`src/rtl/hazard_if.sv`:
```
// Hazard-unit signal bundle: pipeline-stage operand/destination info in, stall/flush/redirect
// controls and the interrupt/performance state out. The core drives it (master); the unit sinks it (slave).
interface hazard_if #(
  parameter int REG_W  = 4,
  parameter int NSRC   = 2,
  parameter int ADDR_W = 16,
  parameter int CNT_W  = 16
);
  logic                    int_req_i;
  logic [ADDR_W-1:0]       epc_i;
  logic                    ram2_conflict_i;
  logic                    memread_ex_i;
  logic [REG_W-1:0]        regdst_ex_i;
  logic                    memread_mem_i;
  logic [REG_W-1:0]        regdst_mem_i;
  logic [NSRC*REG_W-1:0]   regsrc_id_i;
  logic [NSRC-1:0]         srcvalid_id_i;
  logic                    isjump_i;
  logic                    isbranch_i;
  logic                    prediction_i;
  logic                    ifbranch_i;
  logic                    stall_pc_o;
  logic                    stall_if_o;
  logic                    flush_if_o;
  logic                    flush_id_o;
  logic                    flush_ex_o;
  logic                    jr_o;
  logic                    prewrong_o;
  logic                    precorrc_o;
  logic                    isintzero_o;
  logic                    int_ack_o;
  logic [ADDR_W-1:0]       epc_o;
  logic [CNT_W-1:0]        stall_cnt_o;
  logic [CNT_W-1:0]        mispred_cnt_o;

  modport master (
    output int_req_i, epc_i, ram2_conflict_i, memread_ex_i, regdst_ex_i,
           memread_mem_i, regdst_mem_i, regsrc_id_i, srcvalid_id_i,
           isjump_i, isbranch_i, prediction_i, ifbranch_i,
    input  stall_pc_o, stall_if_o, flush_if_o, flush_id_o, flush_ex_o, jr_o,
           prewrong_o, precorrc_o, isintzero_o, int_ack_o, epc_o,
           stall_cnt_o, mispred_cnt_o
  );

  modport slave (
    input  int_req_i, epc_i, ram2_conflict_i, memread_ex_i, regdst_ex_i,
           memread_mem_i, regdst_mem_i, regsrc_id_i, srcvalid_id_i,
           isjump_i, isbranch_i, prediction_i, ifbranch_i,
    output stall_pc_o, stall_if_o, flush_if_o, flush_id_o, flush_ex_o, jr_o,
           prewrong_o, precorrc_o, isintzero_o, int_ack_o, epc_o,
           stall_cnt_o, mispred_cnt_o
  );
endinterface

```
`src/rtl/hazard_unit_p.sv`:
```
// Pipeline hazard/interrupt controller: load-use and jr/branch-vs-load detection, multi-cycle
// load stalls, edge-armed interrupt FSM with EPC capture, saturating stall/mispredict counters.
module hazard_unit_p #(
  parameter int REG_W      = 4,
  parameter int NSRC       = 2,
  parameter int ADDR_W     = 16,
  parameter int LOAD_STALL = 1,
  parameter int INT_FLUSH  = 1,
  parameter int CNT_W      = 16
) (
  input  logic    CLK,
  input  logic    RST,
  hazard_if.slave hz
);

  typedef enum logic [1:0] {
    ST_RUN    = 2'd0,
    ST_LSTALL = 2'd1,
    ST_INT    = 2'd2
  } state_t;

  localparam logic [CNT_W-1:0] CNT_MAX = {CNT_W{1'b1}};
  localparam logic [CNT_W-1:0] CNT_ONE = {{(CNT_W-1){1'b0}}, 1'b1};
  localparam logic [2:0]       LS_INIT = 3'(LOAD_STALL - 1);
  localparam logic [2:0]       IF_INIT = 3'(INT_FLUSH);

  state_t              state;
  logic [2:0]          cnt;
  logic                armed;
  logic [ADDR_W-1:0]   epc;
  logic [CNT_W-1:0]    stall_cnt;
  logic [CNT_W-1:0]    mispred_cnt;

  logic lu_hit;
  logic jb_hit;
  logic in_int;
  logic int_take;
  logic stall;
  logic prewrong;
  logic precorrc;
  logic jr;

  // Hazard detection and stall/redirect priority (interrupt > stall > redirect)
  always_comb begin
    lu_hit = 1'b0;
    for (int k = 0; k < NSRC; k++) begin
      if (hz.memread_ex_i && hz.srcvalid_id_i[k] &&
          (hz.regsrc_id_i[k*REG_W +: REG_W] == hz.regdst_ex_i)) begin
        lu_hit = 1'b1;
      end else begin
        lu_hit = lu_hit;
      end
    end
    jb_hit   = (hz.isjump_i | hz.isbranch_i) & hz.memread_mem_i & hz.srcvalid_id_i[0] &
               (hz.regsrc_id_i[REG_W-1:0] == hz.regdst_mem_i);
    in_int   = (state == ST_INT);
    int_take = ~in_int & hz.int_req_i & armed;
    stall    = (lu_hit | jb_hit | hz.ram2_conflict_i | (state == ST_LSTALL)) & ~in_int & ~int_take;
    prewrong = hz.isbranch_i & (hz.prediction_i ^ hz.ifbranch_i) & ~stall & ~int_take;
    precorrc = hz.isbranch_i & ~(hz.prediction_i ^ hz.ifbranch_i) & ~stall & ~int_take;
    jr       = hz.isjump_i & ~stall & ~int_take;
  end

  // Output drive; everything reads as zero while reset is asserted
  always_comb begin
    hz.stall_pc_o    = 1'b0;
    hz.stall_if_o    = 1'b0;
    hz.flush_if_o    = 1'b0;
    hz.flush_id_o    = 1'b0;
    hz.flush_ex_o    = 1'b0;
    hz.jr_o          = 1'b0;
    hz.prewrong_o    = 1'b0;
    hz.precorrc_o    = 1'b0;
    hz.isintzero_o   = 1'b0;
    hz.int_ack_o     = 1'b0;
    hz.epc_o         = '0;
    hz.stall_cnt_o   = '0;
    hz.mispred_cnt_o = '0;
    if (RST) begin
      hz.epc_o = '0;
    end else begin
      hz.stall_pc_o    = stall;
      hz.stall_if_o    = stall;
      hz.flush_if_o    = prewrong | jr | int_take;
      hz.flush_id_o    = stall | in_int | int_take;
      hz.flush_ex_o    = in_int;
      hz.jr_o          = jr;
      hz.prewrong_o    = prewrong;
      hz.precorrc_o    = precorrc;
      hz.isintzero_o   = in_int;
      hz.int_ack_o     = int_take;
      hz.epc_o         = epc;
      hz.stall_cnt_o   = stall_cnt;
      hz.mispred_cnt_o = mispred_cnt;
    end
  end

  // Control FSM, EPC capture, interrupt re-arm and performance counters
  always_ff @(posedge CLK) begin
    if (RST) begin
      state       <= ST_RUN;
      cnt         <= 3'd0;
      armed       <= 1'b1;
      epc         <= '0;
      stall_cnt   <= '0;
      mispred_cnt <= '0;
    end else begin
      // A request held across the flush window must drop before it can be taken again
      if (!hz.int_req_i) begin
        armed <= 1'b1;
      end else if (int_take) begin
        armed <= 1'b0;
      end else begin
        armed <= armed;
      end

      case (state)
        ST_RUN: begin
          if (int_take) begin
            state <= ST_INT;
            cnt   <= IF_INIT;
            epc   <= hz.epc_i;
          end else if ((LOAD_STALL > 1) && lu_hit) begin
            state <= ST_LSTALL;
            cnt   <= LS_INIT;
          end else begin
            state <= ST_RUN;
          end
        end
        ST_LSTALL: begin
          if (int_take) begin
            state <= ST_INT;
            cnt   <= IF_INIT;
            epc   <= hz.epc_i;
          end else if (cnt == 3'd1) begin
            state <= ST_RUN;
            cnt   <= 3'd0;
          end else begin
            cnt   <= cnt - 3'd1;
          end
        end
        ST_INT: begin
          if (cnt == 3'd1) begin
            state <= ST_RUN;
            cnt   <= 3'd0;
          end else begin
            cnt   <= cnt - 3'd1;
          end
        end
        default: begin
          state <= ST_RUN;
          cnt   <= 3'd0;
        end
      endcase

      if (stall && (stall_cnt != CNT_MAX)) begin
        stall_cnt <= stall_cnt + CNT_ONE;
      end else begin
        stall_cnt <= stall_cnt;
      end

      if (prewrong && (mispred_cnt != CNT_MAX)) begin
        mispred_cnt <= mispred_cnt + CNT_ONE;
      end else begin
        mispred_cnt <= mispred_cnt;
      end
    end
  end

endmodule

```
`src/flat_wrapper.sv`:
```
// flat-port wrapper written by rule: the top's interface ports become plain ports
module hazard_unit_p_flat 
#(
  parameter int REG_W      = 4,
  parameter int NSRC       = 2,
  parameter int ADDR_W     = 16,
  parameter int LOAD_STALL = 1,
  parameter int INT_FLUSH  = 1,
  parameter int CNT_W      = 16
)
  (CLK, RST, hz_int_req_i, hz_epc_i, hz_ram2_conflict_i, hz_memread_ex_i, hz_regdst_ex_i, hz_memread_mem_i, hz_regdst_mem_i, hz_regsrc_id_i, hz_srcvalid_id_i, hz_isjump_i, hz_isbranch_i, hz_prediction_i, hz_ifbranch_i, hz_stall_pc_o, hz_stall_if_o, hz_flush_if_o, hz_flush_id_o, hz_flush_ex_o, hz_jr_o, hz_prewrong_o, hz_precorrc_o, hz_isintzero_o, hz_int_ack_o, hz_epc_o, hz_stall_cnt_o, hz_mispred_cnt_o);
  hazard_if #(.REG_W(REG_W), .NSRC(NSRC), .ADDR_W(ADDR_W), .CNT_W(CNT_W)) hz_i ();
  input  logic CLK;
  input  logic RST;
  input wire logic [$bits(hz_i.int_req_i)-1:0] hz_int_req_i;
  input wire logic [$bits(hz_i.epc_i)-1:0] hz_epc_i;
  input wire logic [$bits(hz_i.ram2_conflict_i)-1:0] hz_ram2_conflict_i;
  input wire logic [$bits(hz_i.memread_ex_i)-1:0] hz_memread_ex_i;
  input wire logic [$bits(hz_i.regdst_ex_i)-1:0] hz_regdst_ex_i;
  input wire logic [$bits(hz_i.memread_mem_i)-1:0] hz_memread_mem_i;
  input wire logic [$bits(hz_i.regdst_mem_i)-1:0] hz_regdst_mem_i;
  input wire logic [$bits(hz_i.regsrc_id_i)-1:0] hz_regsrc_id_i;
  input wire logic [$bits(hz_i.srcvalid_id_i)-1:0] hz_srcvalid_id_i;
  input wire logic [$bits(hz_i.isjump_i)-1:0] hz_isjump_i;
  input wire logic [$bits(hz_i.isbranch_i)-1:0] hz_isbranch_i;
  input wire logic [$bits(hz_i.prediction_i)-1:0] hz_prediction_i;
  input wire logic [$bits(hz_i.ifbranch_i)-1:0] hz_ifbranch_i;
  output wire logic [$bits(hz_i.stall_pc_o)-1:0] hz_stall_pc_o;
  output wire logic [$bits(hz_i.stall_if_o)-1:0] hz_stall_if_o;
  output wire logic [$bits(hz_i.flush_if_o)-1:0] hz_flush_if_o;
  output wire logic [$bits(hz_i.flush_id_o)-1:0] hz_flush_id_o;
  output wire logic [$bits(hz_i.flush_ex_o)-1:0] hz_flush_ex_o;
  output wire logic [$bits(hz_i.jr_o)-1:0] hz_jr_o;
  output wire logic [$bits(hz_i.prewrong_o)-1:0] hz_prewrong_o;
  output wire logic [$bits(hz_i.precorrc_o)-1:0] hz_precorrc_o;
  output wire logic [$bits(hz_i.isintzero_o)-1:0] hz_isintzero_o;
  output wire logic [$bits(hz_i.int_ack_o)-1:0] hz_int_ack_o;
  output wire logic [$bits(hz_i.epc_o)-1:0] hz_epc_o;
  output wire logic [$bits(hz_i.stall_cnt_o)-1:0] hz_stall_cnt_o;
  output wire logic [$bits(hz_i.mispred_cnt_o)-1:0] hz_mispred_cnt_o;
  assign hz_i.int_req_i = hz_int_req_i;
  assign hz_i.epc_i = hz_epc_i;
  assign hz_i.ram2_conflict_i = hz_ram2_conflict_i;
  assign hz_i.memread_ex_i = hz_memread_ex_i;
  assign hz_i.regdst_ex_i = hz_regdst_ex_i;
  assign hz_i.memread_mem_i = hz_memread_mem_i;
  assign hz_i.regdst_mem_i = hz_regdst_mem_i;
  assign hz_i.regsrc_id_i = hz_regsrc_id_i;
  assign hz_i.srcvalid_id_i = hz_srcvalid_id_i;
  assign hz_i.isjump_i = hz_isjump_i;
  assign hz_i.isbranch_i = hz_isbranch_i;
  assign hz_i.prediction_i = hz_prediction_i;
  assign hz_i.ifbranch_i = hz_ifbranch_i;
  assign hz_stall_pc_o = hz_i.stall_pc_o;
  assign hz_stall_if_o = hz_i.stall_if_o;
  assign hz_flush_if_o = hz_i.flush_if_o;
  assign hz_flush_id_o = hz_i.flush_id_o;
  assign hz_flush_ex_o = hz_i.flush_ex_o;
  assign hz_jr_o = hz_i.jr_o;
  assign hz_prewrong_o = hz_i.prewrong_o;
  assign hz_precorrc_o = hz_i.precorrc_o;
  assign hz_isintzero_o = hz_i.isintzero_o;
  assign hz_int_ack_o = hz_i.int_ack_o;
  assign hz_epc_o = hz_i.epc_o;
  assign hz_stall_cnt_o = hz_i.stall_cnt_o;
  assign hz_mispred_cnt_o = hz_i.mispred_cnt_o;
  hazard_unit_p #(.REG_W(REG_W), .NSRC(NSRC), .ADDR_W(ADDR_W), .LOAD_STALL(LOAD_STALL), .INT_FLUSH(INT_FLUSH), .CNT_W(CNT_W)) u_core (.CLK(CLK), .RST(RST), .hz(hz_i));
endmodule
```
`config.mk`:
```
export PLATFORM = asap7
export DESIGN_NAME = hazard_unit_p_flat
export DESIGN_NICKNAME = d
export VERILOG_FILES = /design/src/rtl/hazard_if.sv /design/src/rtl/hazard_unit_p.sv /design/src/flat_wrapper.sv
export SDC_FILE = /design/constraint.sdc
export NUM_CORES = 1
export LEC_CHECK = 0
export BUFFER_PORTS_ARGS = -buffer_cell BUFx2_ASAP7_75t_R
export CAP_MARGIN = 20
export CORE_ASPECT_RATIO = 1.4
export CORE_MARGIN = 1.5
export CORE_UTILIZATION = 25
export CORNER = TC
export DETAILED_ROUTE_END_ITERATION = 7
export RECOVER_POWER = 100
export SYNTH_ARGS = -nofsm -noshare
export SYNTH_HDL_FRONTEND = slang
export SYNTH_SLANG_ARGS = --single-unit
```
`constraint.sdc`:
```
# times in ps, capacitances in fF
create_clock -name CLK -period 360 [get_ports CLK]
set_input_delay 0 -clock CLK [delete_from_list [all_inputs] [get_ports CLK]]
set_output_delay 0 -clock CLK [all_outputs]
set_load 1 [all_outputs]
```
`asap7_excerpts/config.mk`:
```
# Some lines of asap7/config.mk
# The design's config.mk overrides what is set with ?=.
export DONT_USE_CELLS          = *x1p*_ASAP7* *xp*_ASAP7*
export DONT_USE_CELLS          += SDF* ICG*
export IO_PLACER_H             ?= M4
export IO_PLACER_V             ?= M5
export PLACE_DENSITY ?= 0.60
export MIN_ROUTING_LAYER       ?= M2
export MIN_CLK_ROUTING_LAYER   ?= M4
export MAX_ROUTING_LAYER       ?= M7
```
`asap7_excerpts/tech.lef`:
```
# Some lines of asap7/lef/asap7_tech_1x_201209.lef
LAYER M2
  TYPE ROUTING ;
  DIRECTION HORIZONTAL ;
  WIDTH 0.018 ;
  PITCH 0.045 0.036 ;
END M2
LAYER M3
  TYPE ROUTING ;
  DIRECTION VERTICAL ;
  PITCH 0.036 ;
  WIDTH 0.018 ;
END M3
LAYER M4
  TYPE ROUTING ;
  DIRECTION HORIZONTAL ;
  PITCH 0.048 ;
  WIDTH 0.024 ;
END M4
LAYER M5
  TYPE ROUTING ;
  DIRECTION VERTICAL ;
  PITCH 0.048 ;
  WIDTH 0.024 ;
END M5
LAYER M6
  TYPE ROUTING ;
  DIRECTION HORIZONTAL ;
  PITCH 0.064 ;
  WIDTH 0.032 ;
END M6
LAYER M7
  TYPE ROUTING ;
  DIRECTION VERTICAL ;
  PITCH 0.064 ;
  WIDTH 0.032 ;
  TYPE ROUTING ;
  DIRECTION VERTICAL ;
END M7
# Some lines of asap7/lef/asap7sc7p5t_28_R_1x_220121a.lef
SITE asap7sc7p5t
  CLASS CORE ;
  SIZE 0.054 BY 0.270 ;
END asap7sc7p5t
```
`asap7_excerpts/setRC.tcl`:
```
# Some lines of asap7/setRC.tcl
# kohm/um and fF/um, for estimates until the routed wires are extracted.
set_layer_rc -layer M2 -resistance 4.62311E-02 -capacitance 1.84542E-01
set_layer_rc -layer M3 -resistance 3.63251E-02 -capacitance 1.53955E-01
set_layer_rc -layer M4 -resistance 2.03083E-02 -capacitance 1.89434E-01
set_layer_rc -layer M5 -resistance 1.93005E-02 -capacitance 1.71593E-01
set_layer_rc -layer M6 -resistance 1.18619E-02 -capacitance 1.76146E-01
set_layer_rc -layer M7 -resistance 1.25311E-02 -capacitance 1.47030E-01
set_wire_rc -signal -resistance 3.23151E-02 -capacitance 1.73323E-01
set_wire_rc -clock -resistance 5.13971E-02 -capacitance 1.44549E-01
```
`asap7_excerpts/cells.lib`:
```
/* An excerpt, not the whole library; the values are those that the flow read. Cells: for some kinds
   of gate, the type with the most total area after synthesis of run 1. Some cells of the worst
   setup path after layout of run 1 are included. Some of that path's arcs have their delay table,
   with only the index points near the path's slews and loads. Where several tables fit an arc's
   edges, the slowest sets its delay; tables that set no delay on this path are left out. Further
   tables are examples, with their first few index points only. All files have the units and
   conditions of the first. Other cells, attributes and tables are omitted. */
/* asap7/lib/NLDM/asap7sc7p5t_AO_RVT_TT_nldm_211120.lib.gz */
library (asap7sc7p5t_AO_RVT_TT_nldm_211120) {
  delay_model : table_lookup;
  capacitive_load_unit (1,ff);
  leakage_power_unit : "1pW";
  time_unit : "1ps";
  voltage_unit : "1V";
  nom_temperature : 25;
  nom_voltage : 0.7;
  operating_conditions (PVT_0P7V_25C) {
    process : 1;
    temperature : 25;
    voltage : 0.7;
  }
  cell (AO21x1_ASAP7_75t_R) {
    area : 0.08748;
    leakage_power () {
      value : 121.333;
    }
    pin (Y) {
      direction : output;
      function : "(A1 * A2) + (B)";
      max_capacitance : 46.08;
    }
    pin (A1) {
      direction : input;
      capacitance : 0.556025;
      rise_capacitance : 0.556025;
      fall_capacitance : 0.547479;
    }
    pin (A2) {
      direction : input;
      capacitance : 0.57002;
      rise_capacitance : 0.57002;
      fall_capacitance : 0.56961;
    }
    pin (B) {
      direction : input;
      capacitance : 0.570737;
      rise_capacitance : 0.56451;
      fall_capacitance : 0.570737;
    }
  }
}
/* asap7/lib/NLDM/asap7sc7p5t_OA_RVT_TT_nldm_211120.lib.gz */
library (asap7sc7p5t_OA_RVT_TT_nldm_211120) {
  lu_table_template (delay_template_7x7_x1) {
    variable_1 : input_net_transition;
    variable_2 : total_output_net_capacitance;
  }
  cell (OA211x2_ASAP7_75t_R) {
    area : 0.11664;
    pin (Y) {
      direction : output;
      function : "(A1 * B * C) + (A2 * B * C)";
      max_capacitance : 92.16;
      timing () {
        related_pin : "C";
        timing_sense : positive_unate;
        timing_type : combinational;
        when : "(A1 * !A2 * B)";
        cell_fall (delay_template_7x7_x1) {
          index_1 ("5, 10, 20");
          index_2 ("11.52, 23.04");
          values ( \
            "58.4116, 78.1143", \
            "60.0563, 79.7603", \
            "63.5739, 83.2778" \
          );
        }
      }
    }
    pin (A1) {
      direction : input;
      capacitance : 0.488092;
      rise_capacitance : 0.483123;
      fall_capacitance : 0.488092;
    }
    pin (A2) {
      direction : input;
      capacitance : 0.516908;
      rise_capacitance : 0.516651;
      fall_capacitance : 0.516908;
    }
    pin (B) {
      direction : input;
      capacitance : 0.393812;
      rise_capacitance : 0.393812;
      fall_capacitance : 0.387549;
    }
    pin (C) {
      direction : input;
      capacitance : 0.404454;
      rise_capacitance : 0.404454;
      fall_capacitance : 0.395856;
    }
  }
}
/* asap7/lib/NLDM/asap7sc7p5t_SEQ_RVT_TT_nldm_220123.lib */
library (asap7sc7p5t_SEQ_RVT_TT_nldm_220123) {
  lu_table_template (delay_template_7x7) {
    variable_1 : input_net_transition;
    variable_2 : total_output_net_capacitance;
  }
  power_lut_template (passive_power_template_7x1) {
    variable_1 : input_transition_time;
  }
  cell (DFFHQNx1_ASAP7_75t_R) {
    area : 0.2916;
    leakage_power () {
      value : 229.737;
    }
    pin (QN) {
      direction : output;
      function : "IQN";
      max_capacitance : 46.08;
      timing () {
        related_pin : "CLK";
        timing_sense : non_unate;
        timing_type : rising_edge;
        cell_fall (delay_template_7x7) {
          index_1 ("20, 40, 80");
          index_2 ("2.88, 5.76");
          values ( \
            "63.9543, 76.3841", \
            "69.5821, 82.014", \
            "77.3232, 89.7627" \
          );
        }
      }
    }
    pin (CLK) {
      direction : input;
      capacitance : 0.474736;
      rise_capacitance : 0.474467;
      fall_capacitance : 0.474736;
      internal_power () {
        when : "(!D * !QN)";
        fall_power (passive_power_template_7x1) {
          index_1 ("5, 10");
          values ( \
            "0.573837, 0.570405" \
          );
        }
      }
    }
    pin (D) {
      direction : input;
      capacitance : 0.558822;
      rise_capacitance : 0.558822;
      fall_capacitance : 0.555706;
    }
    ff (IQN,IQNN) {
      clocked_on : "CLK";
      next_state : "!D";
    }
  }
}
/* asap7/lib/NLDM/asap7sc7p5t_SIMPLE_RVT_TT_nldm_211120.lib.gz */
library (asap7sc7p5t_SIMPLE_RVT_TT_nldm_211120) {
  lu_table_template (delay_template_7x7_x1) {
    variable_1 : input_net_transition;
    variable_2 : total_output_net_capacitance;
  }
  power_lut_template (power_template_7x7_x1) {
    variable_1 : input_transition_time;
    variable_2 : total_output_net_capacitance;
  }
  cell (AND2x2_ASAP7_75t_R) {
    area : 0.08748;
    pin (Y) {
      direction : output;
      function : "(A * B)";
      max_capacitance : 92.16;
      timing () {
        related_pin : "B";
        timing_sense : positive_unate;
        timing_type : combinational;
        cell_rise (delay_template_7x7_x1) {
          index_1 ("10, 20");
          index_2 ("1.44, 2.88");
          values ( \
            "21.042, 24.6474", \
            "24.0901, 27.6689" \
          );
        }
      }
    }
    pin (A) {
      direction : input;
      capacitance : 0.483326;
      rise_capacitance : 0.483326;
      fall_capacitance : 0.470103;
    }
    pin (B) {
      direction : input;
      capacitance : 0.526322;
      rise_capacitance : 0.526025;
      fall_capacitance : 0.526322;
    }
  }
  cell (NAND2x1_ASAP7_75t_R) {
    area : 0.08748;
    leakage_power () {
      value : 91.2355;
    }
    pin (Y) {
      direction : output;
      function : "(!A) + (!B)";
      max_capacitance : 46.08;
    }
    pin (A) {
      direction : input;
      capacitance : 0.990183;
      rise_capacitance : 0.990183;
      fall_capacitance : 0.953971;
    }
    pin (B) {
      direction : input;
      capacitance : 0.990331;
      rise_capacitance : 0.988843;
      fall_capacitance : 0.990331;
    }
  }
  cell (NOR2x1_ASAP7_75t_R) {
    area : 0.08748;
    leakage_power () {
      value : 82.0628;
    }
    pin (Y) {
      direction : output;
      function : "(!A * !B)";
      max_capacitance : 46.08;
      internal_power () {
        related_pin : "B";
        rise_power (power_template_7x7_x1) {
          index_1 ("5, 10, 20");
          index_2 ("0.72, 1.44");
          values ( \
            "0.228081, 0.232551", \
            "0.22085, 0.227728", \
            "0.215885, 0.21955" \
          );
        }
      }
    }
    pin (A) {
      direction : input;
      capacitance : 1.00136;
      rise_capacitance : 0.963743;
      fall_capacitance : 1.00136;
    }
    pin (B) {
      direction : input;
      capacitance : 1.01718;
      rise_capacitance : 1.01718;
      fall_capacitance : 1.01471;
    }
  }
  cell (OR3x1_ASAP7_75t_R) {
    area : 0.08748;
    pin (Y) {
      direction : output;
      function : "(A) + (B) + (C)";
      max_capacitance : 46.08;
      timing () {
        related_pin : "A";
        timing_sense : positive_unate;
        timing_type : combinational;
        cell_fall (delay_template_7x7_x1) {
          index_1 ("10, 20, 40");
          index_2 ("1.44, 2.88, 5.76");
          values ( \
            "30.3813, 36.3023, 46.604", \
            "33.2429, 39.1567, 49.4658", \
            "38.7962, 44.7739, 55.0552" \
          );
        }
      }
    }
    pin (A) {
      direction : input;
      capacitance : 0.591509;
      rise_capacitance : 0.591509;
      fall_capacitance : 0.589412;
    }
    pin (B) {
      direction : input;
      capacitance : 0.553062;
      rise_capacitance : 0.541743;
      fall_capacitance : 0.553062;
    }
    pin (C) {
      direction : input;
      capacitance : 0.553348;
      rise_capacitance : 0.540973;
      fall_capacitance : 0.553348;
    }
  }
  cell (XNOR2x2_ASAP7_75t_R) {
    area : 0.16038;
    leakage_power () {
      value : 236.537;
    }
    pin (Y) {
      direction : output;
      function : "(A * B) + (!A * !B)";
      max_capacitance : 92.16;
      timing () {
        related_pin : "B";
        timing_sense : negative_unate;
        timing_type : combinational;
        when : "!A";
        cell_rise (delay_template_7x7_x1) {
          index_1 ("40, 80, 160");
          index_2 ("1.44, 2.88, 5.76");
          values ( \
            "37.669, 40.9712, 46.978", \
            "44.5061, 47.8157, 53.7842", \
            "53.7529, 57.0743, 63.1054" \
          );
        }
      }
    }
    pin (A) {
      direction : input;
      capacitance : 0.972655;
      rise_capacitance : 0.968393;
      fall_capacitance : 0.972655;
    }
    pin (B) {
      direction : input;
      capacitance : 0.940348;
      rise_capacitance : 0.940348;
      fall_capacitance : 0.83577;
    }
  }
}
```
Word-level counts from Yosys, hierarchy flattened. Index checks and enable logic that the tools add are counted.

$add $sub $neg: 3. Eq/ne operators: 9. Multiplexer cells: 21. Bitwise gates (word level): 29. Reduce and logical (&&, ||, !) cells: 10.

Operators with widths (count): two-way mux 16 bit (3); adder 16 x 1 -> 16 bit (second input constant) (2); inequality test 16 bit (second input constant) (2); bitwise AND 1 bit (15); == test 4 bit (3); two-way mux 1 bit (10); two-way mux 3 bit (3); case mux 3 bit (3 select lines) (1); OR 1 bit (8); logical AND 1 bit (6); two-way mux 2 bit (3); case mux 2 bit (3 select lines) (1); inverter 1 bit (5); OR reduction 2 bit (2); == test 3 x 1 -> 1 bit (second input constant) (1); subtractor 3 x 1 -> 3 bit (second input constant) (1); == test 2 x 1 -> 1 bit (second input constant) (1); == test 2 bit (second input constant) (1); zero test 2 bit (1); inequality test 2 x 1 -> 1 bit (second input constant) (1); AND reduction 2 bit (1); XOR 1 bit (1).

Bits in registers: 54. Bits of input ports: 44. Output and inout port bits: 58. Word-level logic and storage cells: 78.

Depth between registers and ports, before layout. Gate-level depths: netlist of run 1.

Depth in word-level cells: 15. Gate-level depth with buffers: 9.

Worst setup path after synthesis of run 1. No wires, ideal clock.

Kind: register to register. Start point: reg u_core.stall_cnt[0]. End point: reg u_core.stall_cnt[1]. Setup time: 6.8 ps. Arrival: 346.7 ps. Required time: 353.2 ps. Path slack: 6.6 ps. Stages on the path, launching flop included: 10. Path buffers: 3. Path through: DFFHQNx1 -> OR5x1 -> BUFx6f -> OR3x1 -> OR5x1 -> OA211x2 -> BUFx6f -> BUFx12f -> AO21x1 -> OA211x2.

Longest elaborated chain between the ends: 2.

RTL lines: from (decl) (RTL line hazard_unit_p.sv:31) `logic [CNT_W-1:0] stall_cnt;`; from (signal assigned) (RTL line hazard_unit_p.sv:157) `stall_cnt <= stall_cnt + CNT_ONE;`; from (signal assigned) (RTL line hazard_unit_p.sv:159) `stall_cnt <= stall_cnt;`; branches (longest 2 deep; another with adder 16 x 1 -> 16 bit).

Several ways; the timed one is not identified. A chain may end at the register's enable or synchronous reset.

Worst setup path after layout of run 1.
Start point: reg u_core.stall_cnt[2]. End point: reg u_core.stall_cnt[0].

Longest elaborated chain between the ends: 2.

RTL lines: inequality test 16 bit (RTL line hazard_unit_p.sv:156) `if (stall && (stall_cnt != CNT_MAX)) begin`; logical AND 1 bit (RTL line hazard_unit_p.sv:156).

No other way between the ends.

Use of the excerpt's cells after synthesis of run 1.
Instances and area: DFFHQNx1 (count 54, total area 15.746 µm²); NOR2x1 (count 61, total area 5.336 µm²); AO21x1 (count 31, total area 2.712 µm²); NAND2x1 (count 28, total area 2.449 µm²); XNOR2x2 (count 15, total area 2.406 µm²); OA211x2 (count 20, total area 2.333 µm²); AND2x2 (count 9, total area 0.787 µm²); OR3x1 (count 9, total area 0.787 µm²); types not in the excerpt (18) (count 147, total area 13.443 µm²); total (count 374, total area 46.000 µm²).

Worst setup path after layout of run 1, arc by arc. Loads are pin plus wire capacitance. Wire resistance can move a delay away from a plain table lookup.

Kind: register to register. Launch clock arrival: 59.0 ps.

Arcs: DFFHQNx1 (timing arc CLK -> QN, edge in and out rise -> fall, input wire delay 0.0 ps, input transition 30.6 ps, output load 3.09 fF, cell delay 67.8 ps); OR5x1 (timing arc C -> Y, edge in and out fall -> fall, input wire delay 0.1 ps, input transition 36.8 ps, output load 1.52 fF, cell delay 54.3 ps); OR3x1 (timing arc A -> Y, edge in and out fall -> fall, input wire delay 0.2 ps, input transition 22.3 ps, output load 2.11 fF, cell delay 36.5 ps); OR5x1 (timing arc E -> Y, edge in and out fall -> fall, input wire delay 0.3 ps, input transition 22.2 ps, output load 0.64 fF, cell delay 48.3 ps); OA211x2 (timing arc C -> Y, edge in and out fall -> fall, input wire delay 0.1 ps, input transition 15.7 ps, output load 14.35 fF, cell delay 65.3 ps); XNOR2x2 (timing arc B -> Y, edge in and out fall -> rise, input wire delay 2.2 ps, input transition 62.4 ps, output load 0.66 fF, cell delay 39.7 ps); AND2x2 (timing arc B -> Y, edge in and out rise -> rise, input wire delay 0.0 ps, input transition 10.9 ps, output load 0.61 fF, cell delay 19.2 ps).

Arrival: 393.0 ps. Required time: 408.5 ps. Path slack: 15.6 ps.

==> results of run 1 <==
-- path summary, 6_finish.rpt --
check / from / endpoint / slack (ps) / cells after the start
max: u_core.stall_cnt[2] / u_core.stall_cnt[0] / 16 / 6
min: hz_isbranch_i / u_core.mispred_cnt[15] / 0.3 / 4
max reg2reg: u_core.stall_cnt[2] / u_core.stall_cnt[0] / 16 / 6
min reg2reg: u_core.mispred_cnt[4] / u_core.mispred_cnt[4] / 66 / 1
-- layout by cell type (no fill, tap or decap), types with 3 or more instances in the layout --
cell and n:
AND3x1 26, OA21x2 7, BUFx3 3, AND2x2 9, OR4x1 13, DFFHQNx1 54
AO21x1 31, XNOR2x2 15, AO22x1 3, NOR2x1 61, AND4x1 15, BUFx2 164
OA211x2 20, BUFx4 5, INVx1 27, NOR3x1 4, OR5x1 8, NAND2x1 28
OR3x1 9, AOI21x1 4, AND5x1 6
-- routing by layer --
metal | vias to the layer above | part of all wire | global-route usage
M1 | 1600 | - | -
M2 | 2008 | 0.36 | 0.101
M3 | 206 | 0.51 | 0.109
M4 | 62 | 0.083 | 0.0187
M5 | 0 | 0.046 | 0.0196
M6 | 0 | 0 | 0
M7 | - | 0 | 0
-- kinds of logic after synthesis --
family | Yosys count | synth area share
XOR/XNOR | 17 | 0.0593
AO/OA/AOI/OAI | 69 | 0.156
AND/OR/NAND/NOR | 181 | 0.368
flip-flops | 54 | 0.342
buffers and inverters | 53 | 0.0742
-- per-stage QoR --
step	instance area, um^2	hold slack [ps]	setup slack, ps	std cells	util
finish	60.5	0.306	15.6	643	0.332
global route	60.5	0.458	1.55	643	0.332
CTS	60.4	0.0109	5.67	640	0.331
detailed placement	56.0	36.0	16.9	583	0.307
global placement	56.0	35.7	21.0	583	0.307
floorplan	46.0	13.0	6.57	374	-
-- state kept, by name, summed over array words and instances, names as in the netlist --
| name | count |
|---|---|
| u_core.stall_cnt | 16 |
| u_core.mispred_cnt | 16 |
| u_core.armed | 1 |
| u_core.cnt | 3 |
| u_core.state | 2 |
| u_core.epc | 16 |
-- timing repair --
action	4_1_cts	5_1_grt
setup buffers	0	1
hold buffers	49	2
gates resized for setup	0	1
setup endpoints to repair	0	2
endpoints found under the hold margin	27	2
-- cell type report --
| cell class | instances | area, um^2 |
|---|---|---|
| clock buffers | 6 | 0.627 |
| clock inverters | 2 | 0.204 |
| fillers | 859 | 122 |
| inverters | 27 | 1.18 |
| multi-input cells | 267 | 26.8 |
| flip-flops and latches | 54 | 15.7 |
| well taps | 118 | 3.44 |
| repair buffers | 169 | 12.5 |
-- power by group --
group          internal [uW]  switching (uW)  total (uW)
logic                   52.4            44.4        96.7
registers                188            6.85         195
clock network           34.1            61.0        95.1
-- worst max-delay path: cells and delay by family (launching register included) --
kind | cells | cell delay [ps]
and+or+nand+nor | 4 | 158
DFF | 1 | 68
xor gates and xnor gates | 1 | 40
AOI/OAI and AO/OA | 1 | 65
==> impl_results.md, run 1 <==
- Ys Warns: 1
- Max Slew Vio Count: 0
- Ranking of synthesized cells by area: DFFHQNx1, NOR2x1, AO21x1, NAND2x1, XNOR2x2
- Type of destination of the critical path: register
- Global route total overflow: 0
- Starting Density: 0.252
- Count leader, synth: NOR2x1
- Post-DP HPWL: 884 um
- Leading area contributor after synthesis: DFFHQNx1
- Run status: finished clean
- Largest net degree at the start of global routing: 57
- DRT M2 WL: 424 um
- P per Cell Area: 6390 nW/um^2
- First-iteration detailed-routing DRC count: 95
- Top-area cell type share of the netlist area: 0.342
- H-Tree Depth: 2
- Global-route wire length before repair: 1.85 mm
- Sequential share of the synthesized area: 0.342
- HP Class: primary input to register
- Post-synth top flop: DFFHQNx1
- Leakage: 0.0523 uW
- Share of layout cells above drive strength 1: 0.442
- Cell count after synthesis: about 370
- # port buffers: 101
- RSZ-0062 raised after global routing: no
- CP Cell Sequence: OR5x1, OR3x1, OR5x1, OA211x2, XNOR2x2, AND2x2
- Row count: 59
- M4 WL post-DR: 97 um
- Critical Path RT: 409 ps
- CP dominant cell by count: OR5x1
- Mean area per synthesized cell: 0.123 um^2
- CTS Buffer Depth: 2
- Via count: 3876
- Routed vias/inst: 6.03
- Per-cell routed wire length: 1.82 um
- Final nets: 568
- Core area: 182 um^2
- Ys async rst share: 0
- Total Routed Length: 1.17 mm
- Max_slew headroom: 0.515
- Die width: 14.5 um
- Fmax: 2.90 GHz
- CTS tree: built
- Worst slew pin tran: ~160 ps
- Netlist cell types: 26
- Worst ir drop on vdd: 1.71 mV
- Arr. time, crit path: a little under 400 ps
- CP Class: register to register
- Reg clk slew, reported paths: 32 ps
- Num CTS Buffers: 5
- Root Driver: BUFx4
- Vert. Die Dim: between 15 and 20 um
- Syn nets: about 420
- WL M3: ~600 um
- Setup TNS: 0 ps
- Max_cap viols: 0
- Die area: around 280 um^2
- Final hold violations: 0
- Tmin final: 344 ps
- Sink Count: 54
- # diodes: 0
- DRC: 0
- First-pass DRT Iterations: 3
- Vias in the first global route: between 3000 and 4000
- Clock Skew: 4.68 ps
- Area Growth Syn to Fin: 31.6%
- I/O Pins: 102
- CP max stage delay: 68 ps
- Synth top cells by count: NOR2x1, DFFHQNx1, AO21x1, NAND2x1, INVx1
- Final Power: 387 uW
- Final Cycle Share: 0.957
- Slowest stage cell, crit path: DFFHQNx1
- Synth Register Bits: 54
- CP Launch Type: register
- ANT nets after route: 0
- Later-pin clock latency in the skew report: 61 ps
- Final Wtd Congestion: 0.531
- Final setup fails: 0
- Gr usage total: 0.0511
- CP max FO: 18
- Mapped Area: 46.0 um^2
Power figures use the tool's default switching activity.
==> run 2: changes to the inputs <==
==> constraint.sdc (replaced) <==
# times in ps, capacitances in fF
create_clock -name CLK -period 305 [get_ports CLK]
set_input_delay 0 -clock CLK [delete_from_list [all_inputs] [get_ports CLK]]
set_output_delay 0 -clock CLK [all_outputs]
set_load 1 [all_outputs]
==> impl_results.md, run 2 (same netlist as run 1, synthesis figures left out) <==
- Type of destination of the critical path: register
- # port buffers: 101 (unchanged)
- Pre-CTS setup slack: -2.27 ps (-19.2 ps)
- Worst slew pin tran: 150 ps (-5.33 ps)
- Area of the multi-input gates: 27.1 um^2 (+1.1%)
- DRC: 0 (unchanged)
- Share of layout cells above drive strength 1: 0.469 (+0.0267)
- Leakage: 0.0563 uW (+7.7%)
- CP max FO: 8 (-10)
- Commonest non-fill, non-tap cell in the layout: BUFx2
- Worst ir drop on vdd: 1.64 mV (-3.7%)
- Arr. time, crit path: 366 ps (-27 ps)
- Run status: finished clean
- Final worst slack: 0.366 ps (-15.2 ps)
- Starting Density: 0.252 (unchanged)
- Routed vias/inst: 5.98 (-0.74%)
- P per Cell Area: 7260 nW/um^2 (+14%)
- CP Launch Type: register
- Register Area: 15.7 um^2 (unchanged)
- Sink Count: 54 (unchanged)
- Later-pin clock latency in the skew report: 60 ps (about the same)
- Max_cap viols: 0 (unchanged)
- Reg clk slew, reported paths: 31 ps (about the same)
- Max Slew Vio Count: 0 (unchanged)
- Post-DP HPWL: 923 um (+4.4%)
- I/O Pins: 102 (unchanged)
- First-pass DRT Iterations: 4 (+1)
- # diodes: 0 (unchanged)
- Final instance area: 62.6 um^2 (+3.4%)
- H-Tree Depth: 2 (unchanged)
- Total Routed Length: 1.22 mm (+3.8%)
- Buf+Inv Stages, Crit Path: 1 (+1)
- Final Wtd Congestion: 0.529 (-0.40%)
- Gr usage total: 0.0535 (+0.00236)
- First-iteration detailed-routing DRC count: 83 (-13%)
- CP max stage delay: 58 ps (-10 ps)
- Global-route wire length before repair: 1.93 mm (+4.4%)
- HP Class: primary input to register
- Final hold violations: 0 (unchanged)
- Root Driver: BUFx4
- Reg2Reg Launch Point: u_core.stall_cnt[0]
- Max_slew headroom: 0.532 (+0.0167)
- Worst Setup SP: u_core.stall_cnt[0]
- Global route total overflow: 0 (unchanged)
- Area Growth Syn to Fin: 36.0%
- Tmin final: 305 ps (-39.8 ps)
- CP Cell Sequence: OR5x1, OR3x1, OR5x1, OA211x2, BUFx6f, AND5x1, AO21x1
- Final setup fails: 0 (unchanged)
- Final Cycle Share: 0.999 (+0.0421)
- Filler cells: 898 (+4.5%)
- Commonest cells after routing, fill and taps aside: BUFx2, NOR2x1, DFFHQNx1, AO21x1, NAND2x1
- Via count: 3949 (+1.9%)
- CP Class: register to register
- Delay-heaviest family, CP: simple AND/OR/NAND/NOR gates
- CP dominant cell by count: OR5x1
- ANT nets after route: 0 (unchanged)
- Critical Path RT: 366 ps (-43 ps)
- Core area: 182 um^2 (unchanged)
- CTS Buffer Depth: 2 (unchanged)
- Vert. Die Dim: 19.1 um (unchanged)
- Fmax: 3.28 GHz (+13%)
- Vias in the first global route: 4007 (+5.3%)
- Die width: 14.5 um (unchanged)
- Slowest stage cell, crit path: DFFHQNx1
- Clock Skew: 4.71 ps (+0.0269 ps)
- RSZ-0062 raised after global routing: yes
- Largest net degree at the start of global routing: 57 (unchanged)
- Launch point of the worst hold path: hz_epc_i[9]
- Num CTS Buffers: 5 (unchanged)
- Largest registers: u_core.epc x16, u_core.mispred_cnt x16, u_core.stall_cnt x16
- Row count: 59 (unchanged)
- Per-cell routed wire length: 1.85 um (+1.2%)
- Placed cell area: 58.0 um^2 (+3.5%)
- CTS tree: built
- Final nets: 586 (+3.2%)
- Die area: 276 um^2 (unchanged)
-- run 2: changes by cell type in the layout (fill, tap and decap cells not counted), moves of 2 or more --
cell | before | now
BUFx2 | 164 | 167
BUFx3 | 3 | 13
BUFx6f | 1 | 5
INVx5 | 2 | 0
-- run 2: routing by layer --
layer  up-vias  track usage  wire length (um)
M7           -            0                 0
M6           0            0                 0
M5           0       0.0186                49
M4          53       0.0160                86
M3         198        0.120               634
M2        2063        0.103               447
M1        1635            -                 -
-- run 2: path summary, 6_finish.rpt --
check                                to  slack (ps)  cells past startpoint
hold reg to reg   u_core.mispred_cnt[4]          67                      1
setup reg to reg    u_core.stall_cnt[4]         0.4                      7
setup / recovery    u_core.stall_cnt[4]         0.4                      7
hold / removal            u_core.epc[9]           4                      4
-- run 2: stage by stage --
stage	total power [uW]	setup TNS, ps	util	hold slack (ps)	cells
3_5_place_dp	343	-4.40	0.318	36.1	601
4_1_cts	456	-4.47	0.342	0.269	655
6_report	454	0	0.343	4.20	660
3_3_place_gp	342	-0.300	0.318	35.8	601
5_1_grt	469	-30.3	0.343	0.123	660
2_1_floorplan	316	-390	-	13.0	374
-- run 2: timing repair --
action / CTS / global route
endpoints found under the hold margin: 24 / 3
hold buffers: 43 / 3
resized for setup: 3 / 8
setup buffers: 3 / 2
pin swaps: 3 / 7
endpoints found under the setup margin: 5 / 12
gates cloned: 1 / 0
-- run 2: layout make-up --
cell class	instances	share of cell area
timing repair buffer	187	0.229
multi-input combinational	267	0.434
sequential	54	0.252
clock buffer	6	0.0100
inverter	27	0.0191
clock inverter	1	0.00116
tap	118	0.0550
-- run 2: worst reg2reg max path, stage delays in order, from the launching register on --
cell and delay, ps:
DFFHQNx1 58, OR5x1 54, OR3x1 33, OR5x1 39
OA211x2 48, BUFx6f 27, AND5x1 26, AO21x1 22
-- run 2: power by group --
part	switching, uW	internal, uW	leakage [uW]
Sequential	7.86	222	0.0120
Clock	66.6	37.4	0.000810
Combinational	54.3	66.4	0.0435
